`src/rtl/booth_mac_ctrl.sv`:
```
// Sequencer and burst accumulator around a 16x16 sequential Booth multiplier.
// Issues one multiply per accepted operand pair and reports the signed sum of each burst.
module booth_mac_ctrl #(
    parameter int unsigned ACC_W   = 40,
    parameter int unsigned TIMEOUT = 63,
    parameter int unsigned CNT_W   = 8
) (
    input  logic             clk,
    input  logic             rst,
    input  logic             in_valid,
    output logic             in_ready,
    input  logic [15:0]      in_x,
    input  logic [15:0]      in_y,
    input  logic             in_last,
    output logic             mul_start,
    output logic [15:0]      mul_x,
    output logic [15:0]      mul_y,
    input  logic             mul_busy,
    input  logic [31:0]      mul_z,
    output logic             out_valid,
    input  logic             out_ready,
    output logic [ACC_W-1:0] out_acc,
    output logic [CNT_W-1:0] out_count,
    output logic             out_ovf,
    output logic             err_timeout
);

    localparam int unsigned PROD_W = 32;
    localparam int unsigned WD_W   = (TIMEOUT > 0) ? $clog2(TIMEOUT + 1) : 1;
    localparam logic [WD_W-1:0] WD_MAX = WD_W'(TIMEOUT);

    typedef enum logic [2:0] {
        IDLE,
        ISSUE,
        WAIT_HI,
        WAIT_LO,
        ACCUM,
        OUTPUT
    } state_t;

    state_t                    state;
    logic [WD_W-1:0]           wd;
    logic signed [PROD_W-1:0]  prod;
    logic                      last_r;
    logic signed [ACC_W-1:0]   acc;
    logic [CNT_W-1:0]          count;
    logic                      ovf;

    logic signed [ACC_W-1:0]   prod_ext;
    logic signed [ACC_W-1:0]   sum;
    logic                      ovf_next;
    logic [CNT_W-1:0]          count_next;

    // Start must coincide with the ISSUE cycle in which the multiplier is seen idle.
    assign mul_start = (state == ISSUE) && !mul_busy;

    // Next accumulator, sticky signed-overflow and saturating product count.
    always_comb begin
        prod_ext   = ACC_W'(prod);
        sum        = acc + prod_ext;
        ovf_next   = ovf | ((acc[ACC_W-1] == prod_ext[ACC_W-1]) &&
                            (sum[ACC_W-1] != acc[ACC_W-1]));
        count_next = (&count) ? count : count + CNT_W'(1);
    end

    always_ff @(posedge clk or posedge rst) begin
        if (rst) begin
            state       <= IDLE;
            in_ready    <= 1'b0;
            mul_x       <= '0;
            mul_y       <= '0;
            out_valid   <= 1'b0;
            out_acc     <= '0;
            out_count   <= '0;
            out_ovf     <= 1'b0;
            err_timeout <= 1'b0;
            wd          <= '0;
            prod        <= '0;
            last_r      <= 1'b0;
            acc         <= '0;
            count       <= '0;
            ovf         <= 1'b0;
        end else begin
            case (state)
                IDLE: begin
                    in_ready <= 1'b1;
                    if (in_valid && in_ready) begin
                        mul_x    <= in_x;
                        mul_y    <= in_y;
                        last_r   <= in_last;
                        in_ready <= 1'b0;
                        state    <= ISSUE;
                    end
                end
                ISSUE: begin
                    // A multiply still running from before reset holds us here.
                    if (!mul_busy) begin
                        wd    <= '0;
                        state <= WAIT_HI;
                    end
                end
                WAIT_HI: begin
                    if (mul_busy) begin
                        wd    <= '0;
                        state <= WAIT_LO;
                    end else if (wd == WD_MAX) begin
                        err_timeout <= 1'b1;
                        prod        <= '0;
                        state       <= ACCUM;
                    end else begin
                        wd <= wd + WD_W'(1);
                    end
                end
                WAIT_LO: begin
                    if (!mul_busy) begin
                        prod  <= mul_z;
                        state <= ACCUM;
                    end else if (wd == WD_MAX) begin
                        err_timeout <= 1'b1;
                        prod        <= '0;
                        state       <= ACCUM;
                    end else begin
                        wd <= wd + WD_W'(1);
                    end
                end
                ACCUM: begin
                    acc   <= sum;
                    count <= count_next;
                    ovf   <= ovf_next;
                    if (last_r) begin
                        out_acc   <= sum;
                        out_count <= count_next;
                        out_ovf   <= ovf_next;
                        out_valid <= 1'b1;
                        state     <= OUTPUT;
                    end else begin
                        in_ready <= 1'b1;
                        state    <= IDLE;
                    end
                end
                OUTPUT: begin
                    if (out_ready) begin
                        out_valid <= 1'b0;
                        acc       <= '0;
                        count     <= '0;
                        ovf       <= 1'b0;
                        in_ready  <= 1'b1;
                        state     <= IDLE;
                    end
                end
                default: state <= IDLE;
            endcase
        end
    end

endmodule

```
`config.mk`:
```
export PLATFORM = asap7
export DESIGN_NAME = booth_mac_ctrl
export DESIGN_NICKNAME = d
export VERILOG_FILES = /design/src/rtl/booth_mac_ctrl.sv
export SDC_FILE = /design/constraint.sdc
export NUM_CORES = 1
export LEC_CHECK = 0
export BUFFER_PORTS_ARGS = -buffer_cell BUFx2_ASAP7_75t_R
export CORE_MARGIN = 1
export CORE_UTILIZATION = 55
export CORNER = TC
export DETAILED_ROUTE_END_ITERATION = 8
export PLACE_DENSITY = 0.87
export RECOVER_POWER = 25
export SYNTH_ARGS = -nofsm -noshare
export SYNTH_HDL_FRONTEND = slang
export SYNTH_SLANG_ARGS = --single-unit
export TNS_END_PERCENT = 10
```
`constraint.sdc`:
```
# times in ps, capacitances in fF
create_clock -name clk -period 1280 [get_ports clk]
set_input_delay 64 -clock clk [delete_from_list [all_inputs] [get_ports clk]]
set_output_delay 64 -clock clk [all_outputs]
set_load 1 [all_outputs]
```
; Yosys cells after proc, flatten, opt, wreduce, memory -nomap -nowiden
; Index checks and enable logic that the tools add are counted.
[totals]
inputBits = 70
out_inout_bits = 85
ff_bits = 175
[op_classes]
bitwise = 1
muxes = 34
n_reduce_logical = 19
n_eq_ne = 15
n_addsub = 3
[op_table]
columns = op, count
row1 = two-way mux 32 bit, 3
row2 = case mux 40 bit (2 select lines), 1
row3 = case mux 32 bit (2 select lines), 1
row4 = adder 40 x 32 -> 40 bit, 1
row5 = two-way mux 40 bit, 1
row6 = two-way mux 6 bit, 4
row7 = two-way mux 3 bit, 7
row8 = case mux 3 bit (6 select lines), 1
row9 = case mux 6 bit (3 select lines), 1
row10 = two-way mux 8 bit, 2
row11 = case mux 8 bit (2 select lines), 1
row12 = AND reduction 3 bit, 5
row13 = inequality test 2 bit (second input constant), 7
row14 = adder 8 x 1 -> 8 bit (second input constant), 1
row15 = two-way mux 1 bit, 8
row16 = AND reduction 2 bit, 4
row17 = AND reduction 8 bit, 1
row18 = adder 6 x 1 -> 6 bit (second input constant), 1
row19 = == test 3 x 2 -> 1 bit (second input constant), 2
row20 = == test 3 bit (second input constant), 2
row21 = == test 6 bit (second input constant), 1
row22 = case mux 1 bit (2 select lines), 3
row23 = nonzero test 3 bit, 2
row24 = nonzero test 2 bit, 2
row25 = other kinds (8), 10

; Depth between registers and ports, before layout
; Gate-level depths: netlist of the first run.
[depth]
depth_word = 5
ltp_mapped = 10
mapped_depth_nobuf = 10

; Least setup slack after synthesis of the first run
; Ideal clock, no wire load.
[synth_timing]
kind = reg-to-reg
from = register prod[0]
to = register out_acc[34]
t_arrival_ps = 365.0
n_path_buf = 0
slack_ps = 896.1
t_required_ps = 1261.1
path_stages_with_launch = 11
cell_sequence = DFFASRHQNx1 > NOR2x1 > FAx1 > MAJx2 > AO21x1 > AO32x2 > OA21x2 > AO21x2 > OA211x2 > XNOR2x1 > OA21x2
[synth_via]
elab_chain_cells = 1
[synth_rtl]
columns = item, line_no
row1 = start: declaration, 43  ; logic signed [PROD_W-1:0] prod;
row2 = start signal: assignment, 116  ; prod <= mul_z;
row3 = adder 40 x 32 -> 40 bit, 60  ; sum = acc + prod_ext;
row4 = end signal: assignment, 131  ; out_acc <= sum;
row5 = end: declaration, 22  ; output logic [ACC_W-1:0] out_acc,
; Every way passes these cells.
; A chain may end at the register's enable or synchronous reset.

; Worst setup path in the final report of the first run
[layout_timing]
from = register state[0]
to = register state[0]
[layout_via]
elab_chain_cells = 3
[layout_rtl]
columns = item, line_no
row1 = start: declaration, 41  ; state_t state;
row2 = start signal: assignment, 68  ; state <= IDLE;
row3 = start signal: assignment, 92  ; state <= ISSUE;
row4 = start signal: assignment, 99  ; state <= WAIT_HI;
row5 = == test 3 x 1 -> 1 bit (tied with other cells), 84  ; case (state)
row6 = inequality test 2 bit (no line) (tied with other cells), -
row7 = AND reduction 3 bit (no line) or case mux 3 bit (6 select lines) (tied branches), -
; Parallel ways exist; a longest one is shown, timed or not.

==> flow_metrics.env, run 1 <==
export IMPL_outcome="finished, violations left"
export IMPL_failed_checks="max-capacitance violations, max-slew violations"
export IMPL_start_util=0.555
export IMPL_irDropWorstVdd_v=0.00185
export IMPL_worstSetupPathType="reg2reg"
export IMPL_synthArstFlopShare=1.00
export IMPL_grt_pass1_wl_mm=5.83
export IMPL_path_clk_slew_ps=19
export IMPL_powerDensity_nw_per_um2=5870
export IMPL_tns_ps=0
export IMPL_rsz0062_at_grt="false"
export IMPL_insertedDiodeCount=0
export IMPL_cts_tree="built"
export IMPL_die_area_um2=386
export IMPL_dr_first_iter_drc_count=343
export IMPL_fin_crit_sh=0.475
export IMPL_grt_max_degree=68
export IMPL_hpwl_mm=2.58
export IMPL_die_x_um=19.7
export IMPL_p_leak_nw=136
export IMPL_die_y_um=19.7
export IMPL_hold_class="in2reg"
export IMPL_setup_viol=0
export IMPL_fin_cells=1704
export IMPL_synth_warning_count=1
export IMPL_drive_gt1_frac=0.381
export IMPL_grt_total_usage=0.115
export IMPL_h_tree_depth=4
export IMPL_wl_mm=3.70
export IMPL_cp_required_ps=1363
export IMPL_root_buffer="BUFx4"
export IMPL_clock_path_buffers=2
export IMPL_cap_violations=1
export IMPL_slew_headroom=-0.582
export IMPL_port_buffers=154
export IMPL_grt_overflow_total=0
export IMPL_synth_most_common_cell="DFFASRHQNx1"
export IMPL_post_synth_cell_area_avg_um2=0.141
export IMPL_grt_pass1_vias=11900
export IMPL_tightest_slew_ps=506
export IMPL_fin_nets=1632
export IMPL_vias=12900
export IMPL_critPathArrivalTime_ps=692
export IMPL_ios=155
export IMPL_clkLatencyLatePin_ps=89
export IMPL_viasPerCell=7.56
export IMPL_crit_path_start_kind="flip-flop"
export IMPL_cts_setup_buffers=0
export IMPL_rows=65
export IMPL_finalHoldViolations=0
export IMPL_worstSetupEndpointType="flip-flop"
export IMPL_worstPathMaxFanout=39
export IMPL_postRouteAntennaNets=0
export IMPL_dp_cells=1606
export IMPL_clock_sinks=175
export IMPL_yosys_top_cells_count="175 x DFFASRHQNx1, 156 x INVx1, 96 x OA21x2, 83 x AO21x1, 76 x NAND2x1"
export IMPL_fmax_mhz=1640
export IMPL_clock_skew_ps=6.97
export IMPL_dr_pass1_iters=4
export IMPL_gp_congestion=0.588
export IMPL_ys_seq_area_frac=0.387
export IMPL_area_delta_synth_final_pct=16.0
export IMPL_drc_errors=0
export IMPL_wl_per_cell_um=2.17
export IMPL_cts_buffers=17
export IMPL_synth_area_leaders="DFFASRHQNx1 39%, OA21x2 5.7%, AO21x1 4.2%"
export IMPL_yosysTopAreaCellShare=0.387
export IMPL_slew_violations=105
export IMPL_coreArea_um2=309
export IMPL_syn_instance_count=1219
export IMPL_yosysTopAreaCell="DFFASRHQNx1"
export IMPL_synthFlopType="DFFASRHQNx1"
export IMPL_min_period_ps=608
export IMPL_synth_distinct_cells=51
export IMPL_synth_seq_cells=175
export IMPL_synth_area_um2=171
kinds of logic (layout without fill, tap and decap cells):
| family | count (synthesis) | count (layout) | synth area share |
|---|---|---|---|
| fa+ha+maj | 15 | 15 | 0.0119 |
| buf+inv | 234 | 415 | 0.0764 |
| xor+xnor | 89 | 89 | 0.0841 |
| flops | 175 | 175 | 0.387 |
| simple gates | 329 | 329 | 0.180 |
| other cells | 1 | 175 | 0.000255 |
| compound gates | 376 | 376 | 0.260 |
worst max-delay path: stages (launching register included):
cell and delay (ps):
DFFASRHQNx1 104, NAND2x1 58, OR2x2 32, BUFx3 78
NOR2x1 131, BUFx3 87, AO221x1 51, OR3x1 30
AND2x2 21
placed cells by master, fill, tap and decap left out, types with 15 or more instances in the layout:
| cell type | synthesis | routed |
|---|---|---|
| AOI21x1 | 23 | 23 |
| AND2x2 | 53 | 53 |
| OA211x2 | 20 | 20 |
| BUFx2 | 58 | 223 |
| AO32x1 | 36 | 36 |
| XOR2x2 | 36 | 36 |
| TIEHIx1 | 1 | 175 |
| OAI21x1 | 27 | 27 |
| OR2x2 | 38 | 38 |
| OA21x2 | 96 | 96 |
| OR3x1 | 43 | 43 |
| XNOR2x2 | 43 | 43 |
| AND3x1 | 33 | 33 |
| AO21x1 | 83 | 83 |
| DFFASRHQNx1 | 175 | 175 |
| AND4x1 | 15 | 15 |
| OAI22x1 | 28 | 28 |
| INVx1 | 156 | 156 |
| NOR2x1 | 28 | 28 |
| BUFx10 | 0 | 17 |
| NAND2x1 | 76 | 76 |
what timing repair did:
action / in CTS / in global routing
hold buffers: 64 / 2
resized for setup: 0 / 0
hold endpoints to repair: 64 / 10
report_power, final:
part           switching, W  internal [W]
registers         0.0000936      0.000264
clock network     0.0000674     0.0000670
logic              0.000336      0.000337
total              0.000497      0.000669
worst paths after layout:
check | endpoint | from | cells after the start | slack [ps]
min | prod[8] | mul_z[8] | 3 | 13
min in group asynchronous | out_count[5] | rst | 3 | 124
max in group asynchronous | acc[22] | rst | 4 | 861
max reg2reg | state[0] | state[0] | 8 | 672
max | state[0] | state[0] | 8 | 672
min reg2reg | out_count[2] | out_count[2] | 1 | 59
metal layers:
metal	share of wire	track usage	wire, µm	up-vias
M4	0.11	0.0258	389	147
M5	0.029	0.0271	109	0
M3	0.53	0.250	1970	931
M6	0	0	0	0
M2	0.33	0.256	1230	7123
M7	0	0	0	-
M1	-	-	-	4685
metrics by stage:
step	hold slack [ps]	instance area (µm²)	util	total power (W)	worst slack [ps]
after floorplan	56.0	179	-	0.000932	739
after global placement	58.3	188	0.610	0.00101	687
after detailed placement	58.9	188	0.610	0.00102	674
after CTS	1.77	199	0.643	0.00116	672
after global routing	8.41	199	0.643	0.00120	655
final	13.4	199	0.643	0.00117	672
final cells by class:
cell class	instances	area, µm²
tie	175	7.65
clock buffer	20	3.82
tap	130	3.79
timing repair buffer	226	16.5
sequential	175	66.3
clock inverter	12	1.87
inverter	157	6.88
multi-input combinational	809	91.9
fill	1426	110
flip-flops by register name (all words and copies together), names as in the netlist:
signal	cells
acc	40
count	8
err_timeout	1
in_ready	1
last_r	1
mul_x	16
mul_y	16
out_acc	40
out_count	8
out_ovf	1
out_valid	1
ovf	1
prod	32
state	3
wd	6
(Power assumes the default switching activity.)
==> run 2, diff against run 1 <==
--- a/config.mk
+++ b/config.mk
@@ -5,12 +5,13 @@
 export SDC_FILE = /design/constraint.sdc
 export NUM_CORES = 1
 export LEC_CHECK = 0
+export ABC_AREA = 1
 export BUFFER_PORTS_ARGS = -buffer_cell BUFx2_ASAP7_75t_R
 export CORE_MARGIN = 1
 export CORE_UTILIZATION = 55
 export CORNER = TC
 export DETAILED_ROUTE_END_ITERATION = 8
-export PLACE_DENSITY = 0.87
+export PLACE_DENSITY = 0.88
 export RECOVER_POWER = 25
 export SYNTH_ARGS = -nofsm -noshare
 export SYNTH_HDL_FRONTEND = slang
==> constraint.sdc (replaced) <==
# times in ps, capacitances in fF
create_clock -name clk -period 570 [get_ports clk]
set_input_delay 28.5 -clock clk [delete_from_list [all_inputs] [get_ports clk]]
set_output_delay 28.5 -clock clk [all_outputs]
set_load 1 [all_outputs]
==> run 2 against run 1 <==
The run still ends with max-capacitance violations, max-slew violations unresolved. Final cell count rose by 8.3%. Sequential power rose by 100%. Hold slack got worse by 7.4 ps. Synthesized cell count fell by 2.4%. Critical path type unchanged. Critical endpoint is now count[2].
==> flow_metrics.env, run 2 <==
export IMPL_outcome="finished, violations left"
export IMPL_failed_checks="max-capacitance violations, max-slew violations"
export IMPL_cp_depth=6
export IMPL_dp_cells=1609
export IMPL_tightest_slew_ps=495
export IMPL_seqPwrFrac=0.277
export IMPL_intPower_w=0.00145
export IMPL_synth_xor_area_frac=0.0933
export IMPL_synth_seq_cells=175
export IMPL_drive_gt1_frac=0.326
export IMPL_drc_errors=0
export IMPL_synth_warning_count=1
export IMPL_worstPathMaxFanout=26
export IMPL_p_leak_nw=137
export IMPL_fin_cells=1845
export IMPL_clock_path_buffers=2
export IMPL_grt_max_degree=116
export IMPL_hold_class="in2reg"
export IMPL_vias=12400
export IMPL_synthFlopType="DFFASRHQNx1"
export IMPL_cp_required_ps=635
export IMPL_clkPwrFrac=0.120
export IMPL_die_area_um2=362
export IMPL_yosysTopAreaCell="DFFASRHQNx1"
export IMPL_grt_pass1_vias=11800
export IMPL_synth_area_leaders="DFFASRHQNx1 42%, NOR2x1 9.3%, AO21x1 6.6%"
export IMPL_gp_congestion=0.587
export IMPL_holdPathStages=5
export IMPL_viasPerCell=6.70
export IMPL_synthAdderAreaFrac=0.00539
export IMPL_ys_seq_area_frac=0.416
export IMPL_synth_simple_area_share=0.181
export IMPL_port_buffers=154
export IMPL_clkLatencyLatePin_ps=89
export IMPL_synth_most_common_cell="INVx1"
export IMPL_synth_distinct_cells=37
export IMPL_syn_instance_count=1190
export IMPL_p_sw_frac=0.445
export IMPL_root_buffer="BUFx4"
export IMPL_nFillCells=1304
export IMPL_coreArea_um2=284
export IMPL_crit_chain="INVx1, NAND2x1, NOR2x1, AO21x1, INVx1, AO32x1"
export IMPL_post_synth_cell_area_avg_um2=0.134
export IMPL_grt_overflow_total=0
export IMPL_synthArstFlopShare=1.00
export IMPL_layout_common_cells="358 x BUFx2, 235 x INVx1, 175 x DFFASRHQNx1, 175 x TIEHIx1, 170 x NOR2x1"
export IMPL_grt_pass1_wl_mm=5.84
export IMPL_fin_nets=1779
export IMPL_final_common_cell="BUFx2"
export IMPL_fmax_mhz=2400
export IMPL_powerDensity_nw_per_um2=13000
export IMPL_cts_tree="built"
export IMPL_cap_violations=1
export IMPL_die_y_um=19.0
export IMPL_min_period_ps=416
export IMPL_critPathArrivalTime_ps=481
export IMPL_irDropWorstVdd_v=0.00436
export IMPL_postRouteAntennaNets=0
export IMPL_clock_skew_ps=7.37
export IMPL_start_util=0.562
export IMPL_grt_total_usage=0.123
export IMPL_die_x_um=19.0
export IMPL_h_tree_depth=4
export IMPL_wl_mm=3.61
export IMPL_synth_area_um2=160
export IMPL_synth_comb_area_leader="compound AO/OA/AOI/OAI gates"
export IMPL_wl_per_cell_um=1.96
export IMPL_crit_buf_inv=2
export IMPL_insertedDiodeCount=0
export IMPL_worstSetupEndpointType="flip-flop"
export IMPL_cp_slowest_cell="INVx1"
export IMPL_hpwl_mm=2.41
export IMPL_ios=155
export IMPL_setup_viol=0
export IMPL_dr_first_iter_drc_count=265
export IMPL_fin_crit_sh=0.730
export IMPL_yosys_top_cells_count="237 x INVx1, 175 x DFFASRHQNx1, 170 x NOR2x1, 121 x AO21x1, 69 x NAND2x1"
export IMPL_worstSetupPathType="reg2reg"
export IMPL_crit_path_start_kind="flip-flop"
export IMPL_r2r_cells=6
export IMPL_rsz0062_at_grt="false"
export IMPL_dr_pass1_iters=4
export IMPL_area_delta_synth_final_pct=26.0
export IMPL_slew_headroom=-0.547
export IMPL_combPwrFrac=0.603
export IMPL_p_switching_w=0.00117
export IMPL_cts_buffers=17
export IMPL_slew_violations=55
export IMPL_path_clk_slew_ps=20
export IMPL_cpPeakStageDelay_ps=89
export IMPL_tns_ps=0
export IMPL_yosysTopAreaCellShare=0.416
export IMPL_finalHoldViolations=0
export IMPL_reg_top3="acc x40, out_acc x40, prod x32"
export IMPL_clock_sinks=175
export IMPL_synth_compound_area_frac=0.217
export IMPL_crit_family="buffers and inverters"
export IMPL_crit_top_cell="INVx1"
export IMPL_cts_setup_buffers=0
export IMPL_rows=62
run 2: changes by cell type in the layout (fill, tap and decap cells not counted), moves of 25 or more:
cell and change:
OR2x2 -35, XOR2x2 +29, OA21x2 -82, OR3x1 -40, NOR2x1 +142, BUFx2 +135
AO21x1 +38, AOI21x1 +43, INVx1 +79, XNOR2x2 -25
run 2: power by group through the flow:
| stage | Sequential [W] | Combinational, W | Clock [W] |
|---|---|---|---|
| after floorplan | 0.000706 | 0.00125 | 0 |
| after global placement | 0.000725 | 0.00143 | 0 |
| after detailed placement | 0.000729 | 0.00145 | 0 |
| after CTS | 0.000723 | 0.00156 | 0.000315 |
| after global routing | 0.000736 | 0.00165 | 0.000327 |
| final | 0.000726 | 0.00158 | 0.000314 |
run 2: cell type report:
type | instances | area (µm²) | area share
clock buffers | 17 | 3.37 | 0.0168
repair buffers | 365 | 26.8 | 0.133
clock inverters | 15 | 3.46 | 0.0172
multi-input cells | 734 | 79.2 | 0.394
well taps | 124 | 3.62 | 0.0180
flip-flops and latches | 175 | 66.3 | 0.330
tie cells | 175 | 7.65 | 0.0381
inverters | 240 | 10.6 | 0.0526
run 2: metrics by stage:
step                total power [W]  area, µm²  setup slack, ps   util  hold slack, ps
CTS                         0.00260        201              165  0.709            1.91
detailed placement          0.00218        179              168  0.632            53.2
global placement            0.00216        179              174  0.632            53.0
global route                0.00271        201              142  0.708            3.07
finish                      0.00262        201              154  0.708            6.02
floorplan                   0.00195        167             64.1      -            36.4
run 2: worst register-to-register path: cells and delay by family, from the launching register on:
family / cells / stage delay, ps
compound gates: 2 / 89
buf+inv: 2 / 154
flops: 1 / 65
simple gates: 2 / 86
run 2: what timing repair did:
item | CTS | global route
gates resized for setup | 0 | 0
hold buffers | 204 | 0
endpoints found under the hold margin | 129 | 0
run 2: per-layer routing:
metal  GRT usage  vias to the layer above  wire [µm]
M6             0                        0          0
M2         0.273                     6629       1170
M1             -                     4624          -
M7             0                        -          0
M5        0.0271                        0         85
M3         0.262                     1002       1850
M4        0.0412                       98        506
run 2: cell families (layout without fill, tap and decap cells):
kind of cell / Yosys count / count (layout)
XOR/XNOR: 92 / 92
AND/OR/NAND/NOR: 315 / 315
flip-flops: 175 / 175
adder cells (fa/ha/maj): 6 / 6
buffers and inverters: 280 / 637
AO/OA/AOI/OAI: 321 / 321
other: 1 / 175
run 2: path summary, 6_finish.rpt:
kind	start	end	slack [ps]
hold / removal	out_ready	state[2]	6
setup / recovery	state[2]	count[2]	154
min in group asynchronous	rst	acc[27]	109
hold reg to reg	in_ready	in_ready	58
max in group asynchronous	rst	count[2]	213
setup reg to reg	state[2]	count[2]	154
==> run 3, diff against run 2 <==
==> constraint.sdc (replaced) <==
# times in ps, capacitances in fF
create_clock -name clk -period 430 [get_ports clk]
set_input_delay 21.5 -clock clk [delete_from_list [all_inputs] [get_ports clk]]
set_output_delay 21.5 -clock clk [all_outputs]
set_load 1 [all_outputs]
==> run 3 against run 2 <==
The run ends with max-slew violations unresolved. Wire length is 1.1% higher. Largest power group unchanged. Combinational power is 33% higher. Power up 32%. Highest routed layer is now M6. Via count up 1.6%. Clock power rose by 30%. Global-route usage is essentially flat. Critical path depth is 1 lower. Clock skew shrank 0.31 ps. Sequential cell count unchanged. Design area hardly changed.
==> flow_metrics.env, run 3 (synthesized netlist as in run 2, its figures left out) <==
export IMPL_area_delta_synth_final_pct=26.1
export IMPL_r2r_cells=5
export IMPL_port_buffers=154
export IMPL_ios=155
export IMPL_whs_ps=2.70
export IMPL_crit_path_start_kind="flip-flop"
export IMPL_wl_m3_mm=1.86
export IMPL_setup_viol=0
export IMPL_finalHoldViolations=0
export IMPL_cts_buffers=17
export IMPL_grt_total_usage=0.123
export IMPL_grt_pass1_vias=11700
export IMPL_grt_max_degree=86
export IMPL_vias=12600
export IMPL_reg2reg_from="state[0]"
export IMPL_clock_path_buffers=2
export IMPL_grt_overflow_total=0
export IMPL_die_y_um=19.0
export IMPL_slew_violations=86
export IMPL_viasPerCell=6.77
export IMPL_path_clk_slew_ps=20
export IMPL_wl_per_cell_um=1.97
export IMPL_root_buffer="BUFx4"
export IMPL_m2Wirelength_mm=1.21
export IMPL_tightest_slew_ps=402
export IMPL_hold_class="in2reg"
export IMPL_postRouteAntennaNets=0
export IMPL_nFillCells=1285
export IMPL_multi_input_area_um2=79.2
export IMPL_slew_headroom=-0.257
export IMPL_place_ws_ps=53.5
export IMPL_clock_sinks=175
export IMPL_failed_checks="max-slew violations"
export IMPL_cpPeakStageDelay_ps=88
export IMPL_cts_tree="built"
export IMPL_die_area_um2=362
export IMPL_min_to="mul_x[1]"
export IMPL_drive_gt1_frac=0.330
export IMPL_start_util=0.562
export IMPL_fin_crit_sh=0.952
export IMPL_fin_util=0.709
export IMPL_h_tree_depth=4
export IMPL_irDropWorstVdd_v=0.00626
export IMPL_cp_slowest_cell="DFFASRHQNx1"
export IMPL_hp_start="in_x[1]"
export IMPL_dr_first_iter_drc_count=278
export IMPL_die_x_um=19.0
export IMPL_critPathArrivalTime_ps=469
export IMPL_fin_nets=1789
export IMPL_rsz0062_at_grt="false"
export IMPL_dr_pass1_iters=4
export IMPL_holdPathStages=5
export IMPL_layout_common_cells="363 x BUFx2, 234 x INVx1, 175 x DFFASRHQNx1, 175 x TIEHIx1, 170 x NOR2x1"
export IMPL_drc_errors=0
export IMPL_clkLatencyLatePin_ps=89
export IMPL_coreArea_um2=284
export IMPL_powerDensity_nw_per_um2=17200
export IMPL_r2r_setup_slack_ps=21
export IMPL_p_leak_nw=138
export IMPL_cts_resized_gates=0
export IMPL_fmax_mhz=2440
export IMPL_routed_wl_m4_um=503
export IMPL_worstSetupPathType="reg2reg"
export IMPL_outcome="finished, violations left"
export IMPL_insertedDiodeCount=0
export IMPL_gp_congestion=0.585
export IMPL_reg_top3="acc x40, out_acc x40, prod x32"
export IMPL_worstPathMaxFanout=64
export IMPL_seqCellArea_um2=66.3
export IMPL_cap_violations=0
export IMPL_fin_ws_ps=20.6
export IMPL_crit_chain="AND2x2, AND3x1, BUFx6f, NOR2x1, AOI21x1"
export IMPL_worstSetupEndpointType="flip-flop"
export IMPL_final_common_cell="BUFx2"
export IMPL_tns_ps=0
export IMPL_clock_skew_ps=7.06
export IMPL_hpwl_mm=2.48
export IMPL_grt_pass1_wl_mm=5.81
export IMPL_wl_mm=3.65
export IMPL_min_period_ps=409
export IMPL_rows=62
export IMPL_cp_required_ps=490
export IMPL_r2r_end="out_acc[30]"
==> run 3: cell count changes in the layout (fill, tap and decap cells not counted), sizes merged <==
| cell | before | now |
|---|---|---|
| CKINVDC | 8 | 4 |
| BUF | 382 | 394 |
| INV | 247 | 249 |
==> run 3: critical path: cells and delay by family (launching register included) <==
family | cells | cell delay, ps
AND/OR/NAND/NOR | 3 | 145
buffers and inverters | 1 | 33
flip-flops | 1 | 88
AO/OA/AOI/OAI | 1 | 20
==> run 3: cell type report <==
cell class / instances / share of cell area
clock buffers: 19 / 0.0180
clock inverters: 13 / 0.0115
inverters: 240 / 0.0526
multi-input cells: 734 / 0.394
flip-flops and latches: 175 / 0.330
well taps: 124 / 0.0180
tie cells: 175 / 0.0380
repair buffers: 375 / 0.138
==> run 3: metrics by stage <==
step	instances	area, µm²	power [W]
6_report	1855	201	0.00346
2_1_floorplan	1364	167	0.00259
3_3_place_gp	1616	180	0.00286
5_1_grt	1855	201	0.00358
3_5_place_dp	1616	180	0.00289
4_1_cts	1851	201	0.00343
==> run 3: power by group <==
group	total [W]	internal, W	switching, W
Combinational	0.00210	0.000985	0.00111
Sequential	0.000962	0.000753	0.000209
Clock	0.000407	0.000193	0.000213
Total	0.00346	0.00193	0.00153
==> run 3: how the worst max path moves through the flow <==
stage             start     endpoint  slack [ps]
2_1_floorplan    acc[0]      acc[36]          78
4_1_cts         prod[0]      acc[36]          46
6_report       state[0]  out_acc[30]          21
5_1_grt         prod[0]  out_acc[36]          29
3_3_place_gp     acc[0]  out_acc[36]          60
3_5_place_dp    prod[0]  out_acc[36]          54
==> run 3: metal layers <==
| layer | vias to the layer above | share of wire | global-route usage |
|---|---|---|---|
| M1 | 4649 | - | - |
| M2 | 6798 | 0.33 | 0.278 |
| M3 | 1008 | 0.51 | 0.261 |
| M4 | 95 | 0.14 | 0.0365 |
| M5 | 5 | 0.023 | 0.0264 |
| M6 | 0 | 0.00027 | 0 |
| M7 | - | 0 | 0 |
==> run 3: repair_timing <==
item | 4_1_cts | 5_1_grt
hold buffers | 203 | 4
hold endpoints to repair | 154 | 6
setup buffers | 0 | 0
